<file path="src/rtl/hc595_serializer.sv">
// Serialises {sel,seg} as a 14-bit frame into a 74HC595 chain and latches it once per frame.
// Latency: inputs sampled at frame start reach the 595 outputs at that frame's stcp (14*DIV cycles).
// Backpressure: none; frames are re-sent back to back, frame_done paces upstream.
module hc595_serializer #(
    parameter int DIV = 4
) (
    input  logic       sys_clk,
    input  logic       sys_rst_n,
    input  logic [5:0] sel,
    input  logic [7:0] seg,
    output logic       ds,
    output logic       shcp,
    output logic       stcp,
    output logic       oe,
    output logic       frame_done
);

    localparam logic [3:0] P_LAST = 4'(DIV - 1);
    localparam logic [3:0] P_HALF = 4'(DIV / 2);
    localparam logic [3:0] B_LAST = 4'd13;

    logic [3:0]  p_q, p_d;
    logic [3:0]  b_q, b_d;
    logic [13:0] snap_q, snap_d;
    logic        ds_q, ds_d;
    logic        shcp_q, shcp_d;
    logic        stcp_q, stcp_d;
    logic        oe_q, oe_d;
    logic [13:0] w_live;

    // Snapshot holds the frame already in transmit order: bit k is shifted out k-th.
    always_comb begin
        w_live = {seg[0], seg[1], seg[2], seg[3], seg[4], seg[5], seg[6], seg[7], sel};
    end

    always_comb begin
        p_d    = (p_q == P_LAST) ? 4'd0 : p_q + 4'd1;
        b_d    = b_q;
        snap_d = snap_q;
        ds_d   = ds_q;
        shcp_d = shcp_q;
        stcp_d = 1'b0;
        oe_d   = 1'b0;

        if (p_q == P_LAST) begin
            b_d = (b_q == B_LAST) ? 4'd0 : b_q + 4'd1;
        end

        // Bit 0 goes out from the live inputs on the same edge the snapshot is taken.
        if (p_q == 4'd0) begin
            if (b_q == 4'd0) begin
                snap_d = w_live;
                ds_d   = w_live[0];
            end else begin
                ds_d   = snap_q[b_q];
            end
        end

        if (p_q == P_HALF) begin
            shcp_d = 1'b1;
        end else if (p_q == 4'd0) begin
            shcp_d = 1'b0;
        end

        if ((b_q == B_LAST) && (p_q == P_LAST)) begin
            stcp_d = 1'b1;
        end
    end

    always_ff @(posedge sys_clk or negedge sys_rst_n) begin
        if (!sys_rst_n) begin
            p_q    <= 4'd0;
            b_q    <= 4'd0;
            snap_q <= 14'd0;
            ds_q   <= 1'b0;
            shcp_q <= 1'b0;
            stcp_q <= 1'b0;
            oe_q   <= 1'b1;
        end else begin
            p_q    <= p_d;
            b_q    <= b_d;
            snap_q <= snap_d;
            ds_q   <= ds_d;
            shcp_q <= shcp_d;
            stcp_q <= stcp_d;
            oe_q   <= oe_d;
        end
    end

    assign ds         = ds_q;
    assign shcp       = shcp_q;
    assign stcp       = stcp_q;
    assign frame_done = stcp_q;
    assign oe         = oe_q;

endmodule
</file>
<file path="config.mk">
export PLATFORM = asap7
export DESIGN_NAME = hc595_serializer
export DESIGN_NICKNAME = d
export VERILOG_FILES = /design/src/rtl/hc595_serializer.sv
export SDC_FILE = /design/constraint.sdc
export NUM_CORES = 1
export LEC_CHECK = 0
export BUFFER_PORTS_ARGS = -buffer_cell BUFx2_ASAP7_75t_R
export CORE_MARGIN = 1.2
export CORE_UTILIZATION = 57
export CORNER = BC
export DETAILED_ROUTE_END_ITERATION = 10
export PLACE_DENSITY = 0.88
export SLEW_MARGIN = 20
export SYNTH_ARGS = -nofsm -noshare
export SYNTH_HDL_FRONTEND = slang
export SYNTH_SLANG_ARGS = --single-unit
</file>
<file path="constraint.sdc">
# times in ps, capacitances in fF
create_clock -name sys_clk -period 210 [get_ports sys_clk]
set_input_delay 31.5 -clock sys_clk [delete_from_list [all_inputs] [get_ports sys_clk]]
set_output_delay 31.5 -clock sys_clk [all_outputs]
set_load 3 [all_outputs]
</file>
==> impl.org, run 1 <==
** Run status
- The run finished with clean final reports.

** Detailed routing
- Dividing the detail-routed wire length by the instance count gives 1.31 µm.
- The first routing iteration left 28 violations.
- The routed design has between 200 and 300 µm of wire.
- Count of unresolved DRC violations after routing :: 0
- Count of nets left with antenna violations after detail routing :: 0
- Dividing the detail-routed via count by the number of cells gives roughly 5.7.
- Detailed-route via count :: 1211
- Pre-antenna DRT Iters :: 2

** Clock network
- Number of resized instances in the post-cts repair step :: 0
- After clock tree synthesis, the clock-pin slew on the worst setup and hold paths is between 30 and 40 ps.
- TritonCTS built the clock tree.
- Setup Buffers After CTS :: 0
- Hold bufs inserted after CTS :: 0
- The root buffer cell chosen for the clock tree is BUFx2.
- CTS saw 26 sinks.
- The clock reaches the later pin of the worst-skew pair after about 36 ps.
- Buffers from clock root to sink, at most :: 2
- The number of clock buffers added by TritonCTS is 3.
- # H-tree levels :: 1

** Layout
- Layout-stage area growth over the synthesis result :: 17.4%
- Leading cell types in the layout, fill and taps excluded :: DFFASRHQNx1 (26), TIEHIx1 (26), BUFx2 (23)
- Fraction of layout cells with a size suffix above 1 :: between 20% and 30%
- The net count of the finished layout is 191.
- Sequential cell area in the final layout :: approximately 9.9 µm²
- Counting the fill cells in the layout gives around 170.
- The number of antenna diodes in the final layout is 0.
- Area used by multi-input combinational logic :: 7.68 µm²

** Synthesis
- Each instance of the synthesized netlist takes up on average 0.148 µm².
- For this run, the number of Yosys warnings is 1.
- Cell area after technology mapping :: around 19 µm²
- The number of different library cells used by synthesis comes to 27.
- Counting flops and latches in the post-synthesis netlist gives 26.
- Sequential elements use around half of the synthesized area.
- Counting every instance in the synthesized netlist gives 130.

** GRT
- Entering global routing, the biggest net connects 29 pins.
- The first global-routing pass estimated a little under 500 µm of wire.
- The via count of the first global-routing pass came to between 1000 and 1500.
- The total overflow left after global routing is 0.
- In the global route stage, overall resource usage came out at 5.58%.

** Floorplan
- The floorplan has 20 rows.
- The total area inside the core boundary comes to 30.9 µm².
- Initial Utilization :: between 60% and 70%
- DIE WIDTH :: roughly 8.2 µm
- Area enclosed by the die boundary :: around 68 µm²
- Vert. Die Dim :: 8.22 µm
- Number of placed I/O pins :: 21

** Placement
- At the end of routability-driven placement, the weighted congestion stood at slightly below 0.5.
- Timing analysis after detailed placement gives a worst setup slack of 35.6 ps.
- Buffers placed on the I/O ports in this run total 20.
- Summed over all nets, the half-perimeter wirelength after detailed placement is ~220 µm.

** Timing
- Headroom to the max-slew limit came out at between 70% and 80%.
- Final sum of negative setup slack :: 0 ps
- Setup violations remaining at the end of the flow were counted as 0.
- Once routing completed, OpenROAD measured the worst setup slack at roughly 23 ps.
- Static timing analysis puts the maximum clock frequency at 5360 MHz.
- Across all hold checks on the routed design, the worst slack comes to 1.88 ps.
- Final critical-path required period :: about 190 ps
- Layout Skew :: between 3 and 4 ps
- The count of endpoints failing hold in the final timing report is 0.
- Portion of the clock cycle consumed by the worst path in the final layout :: roughly nine tenths
- For the pin with the worst max-slew slack, the measured transition is around 80 ps.
- Setup repair after global routing left no endpoint under its margin.
- The number of slew-limit violations in the final report is 0.

** Pwr
- Total power divided by cell area :: approximately 12000 nW/µm²
- Summed over all cells, the static leakage comes to 10.6 nW.
- Max rail drop VDD :: approximately 0.0067 V
- Overall power consumption after layout is estimated at 0.000272 W.

** Run
- The tool flagged a number of max-cap violations equal to 0.

** Critical path
- Type of the setup path with the least slack :: reg -> reg
- The worst register-to-register path has a depth of 4.
- STA puts the critical path data required time at 234 ps.
- Setup crit start kind :: flop
- Kind of end point of the critical path :: flop
- In this run the worst path has a maximum fanout of 28.
- STA puts the critical path data arrival time at 211 ps.

** Min path
- Class of the tightest hold or removal check :: in -> async
## final cells by class
class                   count  area share (%)
clock buffers               4            1.74
inverters                  19            3.67
multi-input cells          77            33.9
flip-flops and latches     26            43.5
well taps                  40            5.15
tie cells                  27            5.21
repair buffers             21            6.82
## worst max-delay path: stages, from the launching register on
cell	delay [ps]
DFFASRHQNx1	63
AND3x1	27
AND2x2	19
AND2x4	25
AO21x2	24
## synthesized netlist by cell type, drive strengths merged
| cell | number | share of area, % |
|---|---|---|
| OA211 | 7 | 4.2 |
| TIELO | 1 | 0.23 |
| AOI21 | 1 | 0.60 |
| OR4 | 1 | 0.53 |
| DFFASRHQN | 26 | 51 |
| XNOR2 | 2 | 1.7 |
| BUF | 6 | 4.4 |
| AOI22 | 1 | 0.76 |
| OR5 | 1 | 0.60 |
| TIEHI | 1 | 0.23 |
| AO21 | 18 | 8.5 |
| OA21 | 3 | 1.6 |
| NOR2 | 16 | 7.3 |
| AND3 | 5 | 2.3 |
| INV | 19 | 4.3 |
| AOI211 | 1 | 0.91 |
| AND2 | 8 | 4.2 |
| XOR2 | 1 | 0.83 |
| AO32 | 1 | 0.60 |
| OAI21 | 1 | 0.60 |
| NAND2 | 7 | 3.2 |
| OR3 | 3 | 1.4 |
## through the flow
stage | utilization, % | cells | cell area (µm²)
after floorplan | - | 155 | 20.4
after global placement | 72.0 | 210 | 22.3
after detailed placement | 72.0 | 210 | 22.3
after CTS | 73.3 | 214 | 22.7
after global routing | 73.3 | 214 | 22.7
final | 73.3 | 214 | 22.7
## power by group
part	leakage, nW	switching [W]	internal, W
clock network	0.283	0.0000539	0.0000410
registers	3.01	0.00000452	0.000142
logic	7.34	0.0000158	0.0000154
## registers in the layout, summed over array words and instances (netlist names)
| register | cells |
|---|---|
| snap_q | 14 |
| b_q | 4 |
| p_q | 4 |
| ds | 1 |
| frame_done | 1 |
| oe | 1 |
| shcp | 1 |
## kinds of logic after synthesis
logic type | Yosys count | share of synthesized area, %
buf+inv | 25 | 8.69
xor+xnor | 3 | 2.49
compound gates | 33 | 17.8
simple gates | 41 | 19.5
flops | 26 | 51.1
other cells | 2 | 0.453
## worst paths after layout
kind | startpoint | to | slack (ps)
hold / removal | sys_rst_n | shcp | 2
hold reg to reg | p_q[0] | p_q[0] | 47
max in group asynchronous | sys_rst_n | oe | 168
setup reg to reg | p_q[0] | snap_q[7] | 23
min in group sys_clk | sel[1] | snap_q[1] | 4
setup / recovery | p_q[0] | snap_q[7] | 23
## per-layer routing
layer | GRT usage [%] | routed length [µm] | vias up
M1 | - | - | 480
M2 | 12.1 | 101 | 659
M3 | 10.9 | 136 | 61
M4 | 2.25 | 29 | 11
M5 | 2.27 | 12 | 0
M6 | 0 | 0 | 0
M7 | 0 | 0 | -
Note: power is estimated with default switching activity, not from simulation.
==> inputs of run 2 (changes only) <==
--- a/config.mk
+++ b/config.mk
@@ -5,12 +5,12 @@
 export SDC_FILE = /design/constraint.sdc
 export NUM_CORES = 1
 export LEC_CHECK = 0
-export BUFFER_PORTS_ARGS = -buffer_cell BUFx2_ASAP7_75t_R
 export CORE_MARGIN = 1.2
-export CORE_UTILIZATION = 57
+export CORE_UTILIZATION = 61
 export CORNER = BC
 export DETAILED_ROUTE_END_ITERATION = 10
-export PLACE_DENSITY = 0.88
+export DONT_BUFFER_PORTS = 1
+export PLACE_DENSITY = 0.86
 export SLEW_MARGIN = 20
 export SYNTH_ARGS = -nofsm -noshare
 export SYNTH_HDL_FRONTEND = slang
==> impl.org, run 2 (synthesis gave the netlist of run 1 again) <==
** Placement
- DPL Wire Length :: 218 µm (-1.5%)
- Weighted congestion at the end of routability-driven global placement :: 0.466 (-3.9%)
- The total of buffers placed on input and output ports was 0 (-100%).
- Placed instance count :: 190 (-9.5%)

** Layout
- The library cells used most frequently in the layout, excluding fill and tap cells, are DFFASRHQNx1 (26), TIEHIx1 (26), INVx1 (19).
- Counting flops per register, the top entry is snap_q.
- The flip-flop count of the largest register after layout was 14 (unchanged).
- The number of diodes is 0 (unchanged).
- The post-route non-filler standard cell count was 207 (-3.3%).
- Area used by multi-input combinational logic :: 7.68 µm² (unchanged)
- Net count of the finished layout :: 185 (-3.1%)
- Layout-stage area growth over the synthesis result :: 14.2%
- Largest registers :: snap_q: 14 flops, b_q: 4 flops, p_q: 4 flops
- The fraction of final layout cells sized beyond drive strength 1 was 26.9% (-2.9 points).
- The count of fill cells added during filler insertion is 155 (-9.4%).
- Sequential cell area in the final layout :: 9.86 µm² (unchanged)

** GRT
- Total routing usage reported by global routing :: 5.98% (+0.40 points)
- The maximum number of pins on one net before global-route repair was 29 (unchanged).
- The global-route wire length before repair came to 513 µm (+4.5%).
- Number of global-route vias before repair :: 1207 (+3.2%)
- Global route total overflow :: 0 (unchanged)

** Timing
- Worst slack on hold paths :: 2.14 ps (+0.254 ps)
- Worst slew margin relative to its limit :: 74.5% (-0.52 points)
- Setup repair after global routing left no endpoint under its margin.
- Number of failing hold endpoints at the final stage :: 0 (unchanged)
- The final period utilization is 86.4% (-2.5 points).
- Final critical-path required period :: 181 ps (-5.17 ps)
- Number of max-slew violations in the final report :: 0 (unchanged)
- Layout Skew :: 2.92 ps (-0.259 ps)
- The highest clock rate is 5510 MHz (+2.9%).
- The pin slew with the least headroom to its limit was 81.7 ps (+1.65 ps).
- Final sum of negative setup slack :: 0 ps (unchanged)
- Count of final setup violators :: 0 (unchanged)

** Floorplan
- The area of the core was 30.0 µm² (-2.8%).
- The initial core utilization was 64.3% (+1.8 points).
- Vert. Die Dim :: 8.03 µm (-2.4%)
- Number of standard-cell rows in the floorplan :: 20 (unchanged)
- The top-level I/O count came to 21 (unchanged).
- Area enclosed by the die boundary :: 64.4 µm² (-4.7%)
- The x dimension of the die came to 8.03 µm (-2.4%).

** Clock network
- The total CTS buffers is 3 (unchanged).
- The count of clock tree sinks came to 26 (unchanged).
- The clock-pin transition on the worst setup and hold timing paths was 29 ps (-2 ps).
- The maximum level of the CTS H-tree was 1 (unchanged).
- Clock root cell :: BUFx2
- Number of resized instances in the post-cts repair step :: 0 (unchanged)
- The insertion delay of the later-clocked pin in the worst-skew pair was 36 ps (about the same).
- The maximum clock insertion buffer count came to 2 (unchanged).
- CTS tree :: done

** Critical path
- The worst setup path is of the reg -> reg kind.
- The biggest cell delay along the critical path is 62 ps (about the same).
- In this run the worst setup path begins at p_q[0].
- Setup crit start kind :: flop
- CP max-delay cell :: DFFASRHQNx1
- Maximum fanout along the worst path :: 28 (unchanged)
- STA classifies the critical path endpoint as a flop.
- The arrival time of data at the critical path endpoint was 205 ps (-6 ps).
- Ordered list of cells on the worst path :: AND3x1 -> AND2x2 -> AND2x4 -> AO21x2
- R2r setup slk :: 29 ps (+5 ps)
- Reg-to-Reg Start :: p_q[0]
- The worst endpoint required time is 234 ps (about the same).

** Run
- Number of violations of the max-capacitance limit :: 0 (unchanged)

** Detailed routing
- WL final :: 295 µm (+5.4%)
- Pre-antenna DRT Iters :: 2 (unchanged)
- The via count of the routed design is 1181 (-2.5%).
- The count of antenna-violating nets left after detailed routing was 0 (unchanged).
- The ratio of routed vias to standard cells is 5.71 (+0.82%).
- Number of DRC violations after detailed-routing iteration 0 :: 30 (+7.1%)
- The average wire per cell in the routed design is 1.43 µm (+8.9%).
- Count of unresolved DRC violations after routing :: 0 (unchanged)

** Pwr
- The leakage power total is 10.1 nW (-4.6%).
- Max rail drop VDD :: 0.00601 V (-10%)
- Total power divided by cell area :: 11200 nW/µm² (-6.6%)

** Min path
- Class of the tightest hold or removal check :: in -> reg
- The startpoint identified for the worst hold timing path is seg[3].

** Run status
- Status :: finished clean
==> run 2: cell types whose count changed in the layout (fill, tap and decap cells not counted) <==
cell	before	now
BUFx8	1	0
BUFx2	23	17
==> run 2: cell type report <==
type,instances,share of cell area (%)
Sequential cell,26,44.7
Multi-Input combinational cell,77,34.9
Tie cell,27,5.36
Tap cell,40,5.29
Timing Repair Buffer,15,5.03
Inverter,19,3.77
Clock buffer,3,0.992
==> run 2: metrics by stage <==
| stage | utilization [%] | cell area [µm²] | power [W] | setup WS, ps |
|---|---|---|---|---|
| 6_report | 73.4 | 22.0 | 0.000247 | 28.6 |
| 5_1_grt | 73.4 | 22.0 | 0.000257 | 24.3 |
| 4_1_cts | 73.4 | 22.0 | 0.000249 | 32.7 |
| 3_5_place_dp | 69.3 | 20.8 | 0.000171 | 37.6 |
| 3_3_place_gp | 69.3 | 20.8 | 0.000171 | 39.6 |
| 2_1_floorplan | - | 20.4 | 0.000169 | 34.2 |
==> run 2: where the power goes <==
part / total [W] / internal [W] / switching [W] / leakage [nW]
clock: 0.0000709 / 0.0000197 / 0.0000513 / 0.130
combinational: 0.0000303 / 0.0000145 / 0.0000158 / 7.00
sequential: 0.000146 / 0.000142 / 0.00000460 / 3.01
==> run 2: routing by layer <==
layer / vias to the layer above / global-route usage, % / routed length [µm]
M2: 633 / 12.1 / 107
M3: 69 / 12.2 / 147
M4: 12 / 2.23 / 25
M6: 0 / 0 / 0
M7: - / 0 / 0
M1: 467 / - / -
M5: 0 / 2.67 / 14
==> run 2: path summary, 6_finish.rpt <==
| path | cells past startpoint | to |
|---|---|---|
| setup / recovery | 4 | snap_q[5] |
| hold / removal | 3 | snap_q[10] |
| setup reg to reg | 4 | snap_q[5] |
| hold reg to reg | 0 | p_q[0] |
| max in group asynchronous | 1 | oe |
| min in group asynchronous | 1 | p_q[3] |
==> run 2: what timing repair did <==
| action | 4_1_cts | 5_1_grt |
|---|---|---|
| hold endpoints to repair | 39 | 0 |
| setup buffers | 0 | 0 |
| setup endpoints to repair | 0 | 0 |
| hold buffers | 14 | 0 |
==> run 2: worst max-delay path: cells and delay by family, from the launching register on <==
family	cells	cell delay (ps)
AO/OA/AOI/OAI	1	23
flip-flops	1	61
AND/OR/NAND/NOR	3	74
==> inputs of run 3 (changes only) <==
--- a/config.mk
+++ b/config.mk
@@ -11,6 +11,7 @@
 export DETAILED_ROUTE_END_ITERATION = 10
 export DONT_BUFFER_PORTS = 1
 export PLACE_DENSITY = 0.86
+export REMOVE_ABC_BUFFERS = 1
 export SLEW_MARGIN = 20
 export SYNTH_ARGS = -nofsm -noshare
 export SYNTH_HDL_FRONTEND = slang
==> impl.org, run 3 (synthesis gave the netlist of run 1 again) <==
** Clock network
- Clock latency at the later pin of the worst-skew pair :: 37 ps (about the same)
- The maximum clock insertion buffer count is 2 (unchanged).
- The number of buffers added to fix hold violations after cts was 14 (unchanged).
- The count of clock tree sinks came to 26 (unchanged).
- CTS Buf Count :: 3 (unchanged)
- Clock transition at the register clock pins on the worst setup and hold paths after CTS :: 30 ps (about the same)
- Clock root cell :: BUFx2
- Number of resized instances in the post-cts repair step :: 0 (unchanged)
- # H-tree levels :: 1 (unchanged)
- Setup Buffers After CTS :: 0 (unchanged)
- TritonCTS built the clock tree.

** Run
- The max-cap check violation count is 0 (unchanged).

** Floorplan
- Vert. Die Dim :: 8.03 µm (unchanged)
- Number of standard-cell rows in the floorplan :: 20 (unchanged)
- The area enclosed by the die boundary came to 64.4 µm² (unchanged).
- The initial core utilization was 64.3% (unchanged).
- Placeable core region :: 30.0 µm² (unchanged)
- Number of placed I/O pins :: 21 (unchanged)
- The x dimension of the die is 8.03 µm (unchanged).

** Pwr
- Share of total power in sequential cells :: 59.1% (about the same)
- Reported net switching power :: 0.0000713 W (-0.56%)
- The fraction of power spent switching nets was 28.8% (-0.15 points).
- The internal power component was 0.000176 W (+0.17%).
- The part of the total power dissipated in the clock network is 28.6% (about the same).
- The peak ir drop on the vdd network was 0.00732 V (+22%).
- Combinational power share :: 12.3% (about the same)
- Total power divided by cell area :: 11200 nW/µm² (-0.37%)
- The leakage power total was 10.2 nW (+0.43%).

** Detailed routing
- Count of unresolved DRC violations after routing :: 0 (unchanged)
- DR WL M4 :: 19 µm (-24%)
- The average wire per cell in the routed design was 1.38 µm (-3.5%).
- Wire length on M3 :: 143 µm (-2.7%)
- The via count of the routed design is 1183 (+0.17%).
- The detailed-routing wirelength on M2 came to 105 µm (-1.9%).
- The final wirelength is 286 µm (-3.1%).
- Detailed-route vias per instance :: 5.69 (-0.31%)
- The length of the first detailed-routing pass in iterations was 3 (+1).
- Number of DRC violations after detailed-routing iteration 0 :: 28 (-6.7%)
- Count of nets left with antenna violations after detail routing :: 0 (unchanged)

** Layout
- The library cells used most frequently in the layout, excluding fill and tap cells, are DFFASRHQNx1 (26), TIEHIx1 (26), INVx1 (19).
- The number of diodes was 0 (unchanged).
- Cell area after layout :: 22.1 µm² (+0.33%)
- The count of fill cells added during filler insertion was 167 (+7.7%).
- Register containing the most flip-flops in the final layout :: snap_q
- Net count of the finished layout :: 186 (+0.54%)
- Layout-stage area growth over the synthesis result :: 14.6%
- Largest registers :: snap_q: 14 flops, b_q: 4 flops, p_q: 4 flops
- Fraction of layout cells with a size suffix above 1 :: 27.4% (+0.43 points)
- Max FFs per register :: 14 (unchanged)

** GRT
- The aggregate global routing overflow came to 0 (unchanged).
- The via count of the first global-routing pass is 1155 (-4.3%).
- Total routing usage reported by global routing :: 5.63% (-0.35 points)
- The maximum number of pins on one net before global-route repair came to 29 (unchanged).
- Wire length of the first global-routing pass :: 487 µm (-5.1%)

** Run status
- The run finished with clean final reports.

** Timing
- The highest clock rate is 5560 MHz (+0.87%).
- The worst hold margin is 3.61 ps (+1.47 ps).
- The post-layout minimum cycle time is 180 ps (-1.56 ps).
- Worst slew margin relative to its limit :: 74.1% (-0.36 points)
- Tightest Pin Transition :: 82.8 ps (+1.14 ps)
- Number of max-slew violations in the final report :: 0 (unchanged)
- Portion of the clock cycle consumed by the worst path in the final layout :: 85.6% (-0.74 points)
- Layout Skew :: 3.64 ps (+0.723 ps)
- The final number of setup-violating endpoints is 0 (unchanged).
- Number of failing hold endpoints at the final stage :: 0 (unchanged)
- The total negative setup slack was 0 ps (unchanged).
- Setup repair after global routing left no endpoint under its margin.

** Critical path
- The critical path is of the reg -> reg type.
- The depth of the worst register-to-register path was 4 (unchanged).
- Signal arrival time at the worst endpoint :: 204 ps (about the same)
- Crit path required time :: 234 ps (about the same)
- Setup crit start kind :: flop
- In this run the critical register-to-register path is launched from p_q[0].
- The worst setup path is captured at a flop.
- The maximum fanout along the worst path is 28 (unchanged).
- The setup slack of the worst register-to-register path is 30 ps (+2 ps).
- RR Endpoint :: snap_q[5]

** Min path
- Class of the tightest hold or removal check :: in -> async

** Placement
- The total of buffers placed on input and output ports was 0 (unchanged).
- DPL Wire Length :: 206 µm (-5.8%)
- Placed cell areas :: 20.8 µm² (unchanged)
- Weighted congestion at the end of routability-driven global placement :: 0.465 (-0.28%)
==> run 3: changes by cell type in the layout (fill, tap and decap cells not counted) <==
cell / change
BUFx2: +1
==> run 3: area by class of cell <==
| cell class | count | area (µm²) | area share [%] |
|---|---|---|---|
| Sequential cell | 26 | 9.86 | 44.6 |
| Multi-Input combinational cell | 77 | 7.68 | 34.7 |
| Timing Repair Buffer | 16 | 1.18 | 5.34 |
| Tie cell | 27 | 1.18 | 5.34 |
| Tap cell | 40 | 1.17 | 5.27 |
| Inverter | 19 | 0.831 | 3.76 |
| Clock buffer | 3 | 0.219 | 0.989 |
==> run 3: metal layers <==
layer,GRT usage (%),share of wire (%),vias up
M2,11.3,37,661
M6,0,0,0
M1,-,-,469
M7,0,0,-
M3,11.5,50,42
M4,2.05,6.6,11
M5,2.73,6.3,0
==> run 3: worst max-delay path by stage <==
stage / from / to / slack [ps] / cells after the start
finish: p_q[0] / snap_q[5] / 30 / 4
global route: p_q[0] / snap_q[5] / 26 / 4
CTS: p_q[0] / snap_q[10] / 34 / 4
detailed placement: p_q[0] / snap_q[10] / 38 / 4
global placement: p_q[0] / snap_q[10] / 41 / 4
floorplan: b_q[0] / b_q[1] / 32 / 4
==> run 3: through the flow <==
stage / std cells / setup slack [ps] / utilization, % / total power [W]
floorplan: 149 / 31.9 / - / 0.000169
finish: 208 / 30.2 / 73.6 / 0.000247
global route: 208 / 25.9 / 73.6 / 0.000256
detailed placement: 190 / 38.1 / 69.3 / 0.000171
CTS: 207 / 34.2 / 73.4 / 0.000249
global placement: 190 / 41.0 / 69.3 / 0.000170
==> run 3: power by group through the flow <==
stage	Sequential, W	Combinational, W	Clock [W]
after floorplan	0.000150	0.0000196	0
after global placement	0.000150	0.0000202	0
after detailed placement	0.000150	0.0000205	0
after CTS	0.000146	0.0000298	0.0000730
after global routing	0.000147	0.0000323	0.0000771
final	0.000146	0.0000304	0.0000708
==> run 3: critical path, stage by stage (launching register included) <==
cell,delay (ps)
DFFASRHQNx1,62
AND3x1,26
AND2x2,19
AND2x4,29
AO21x2,23
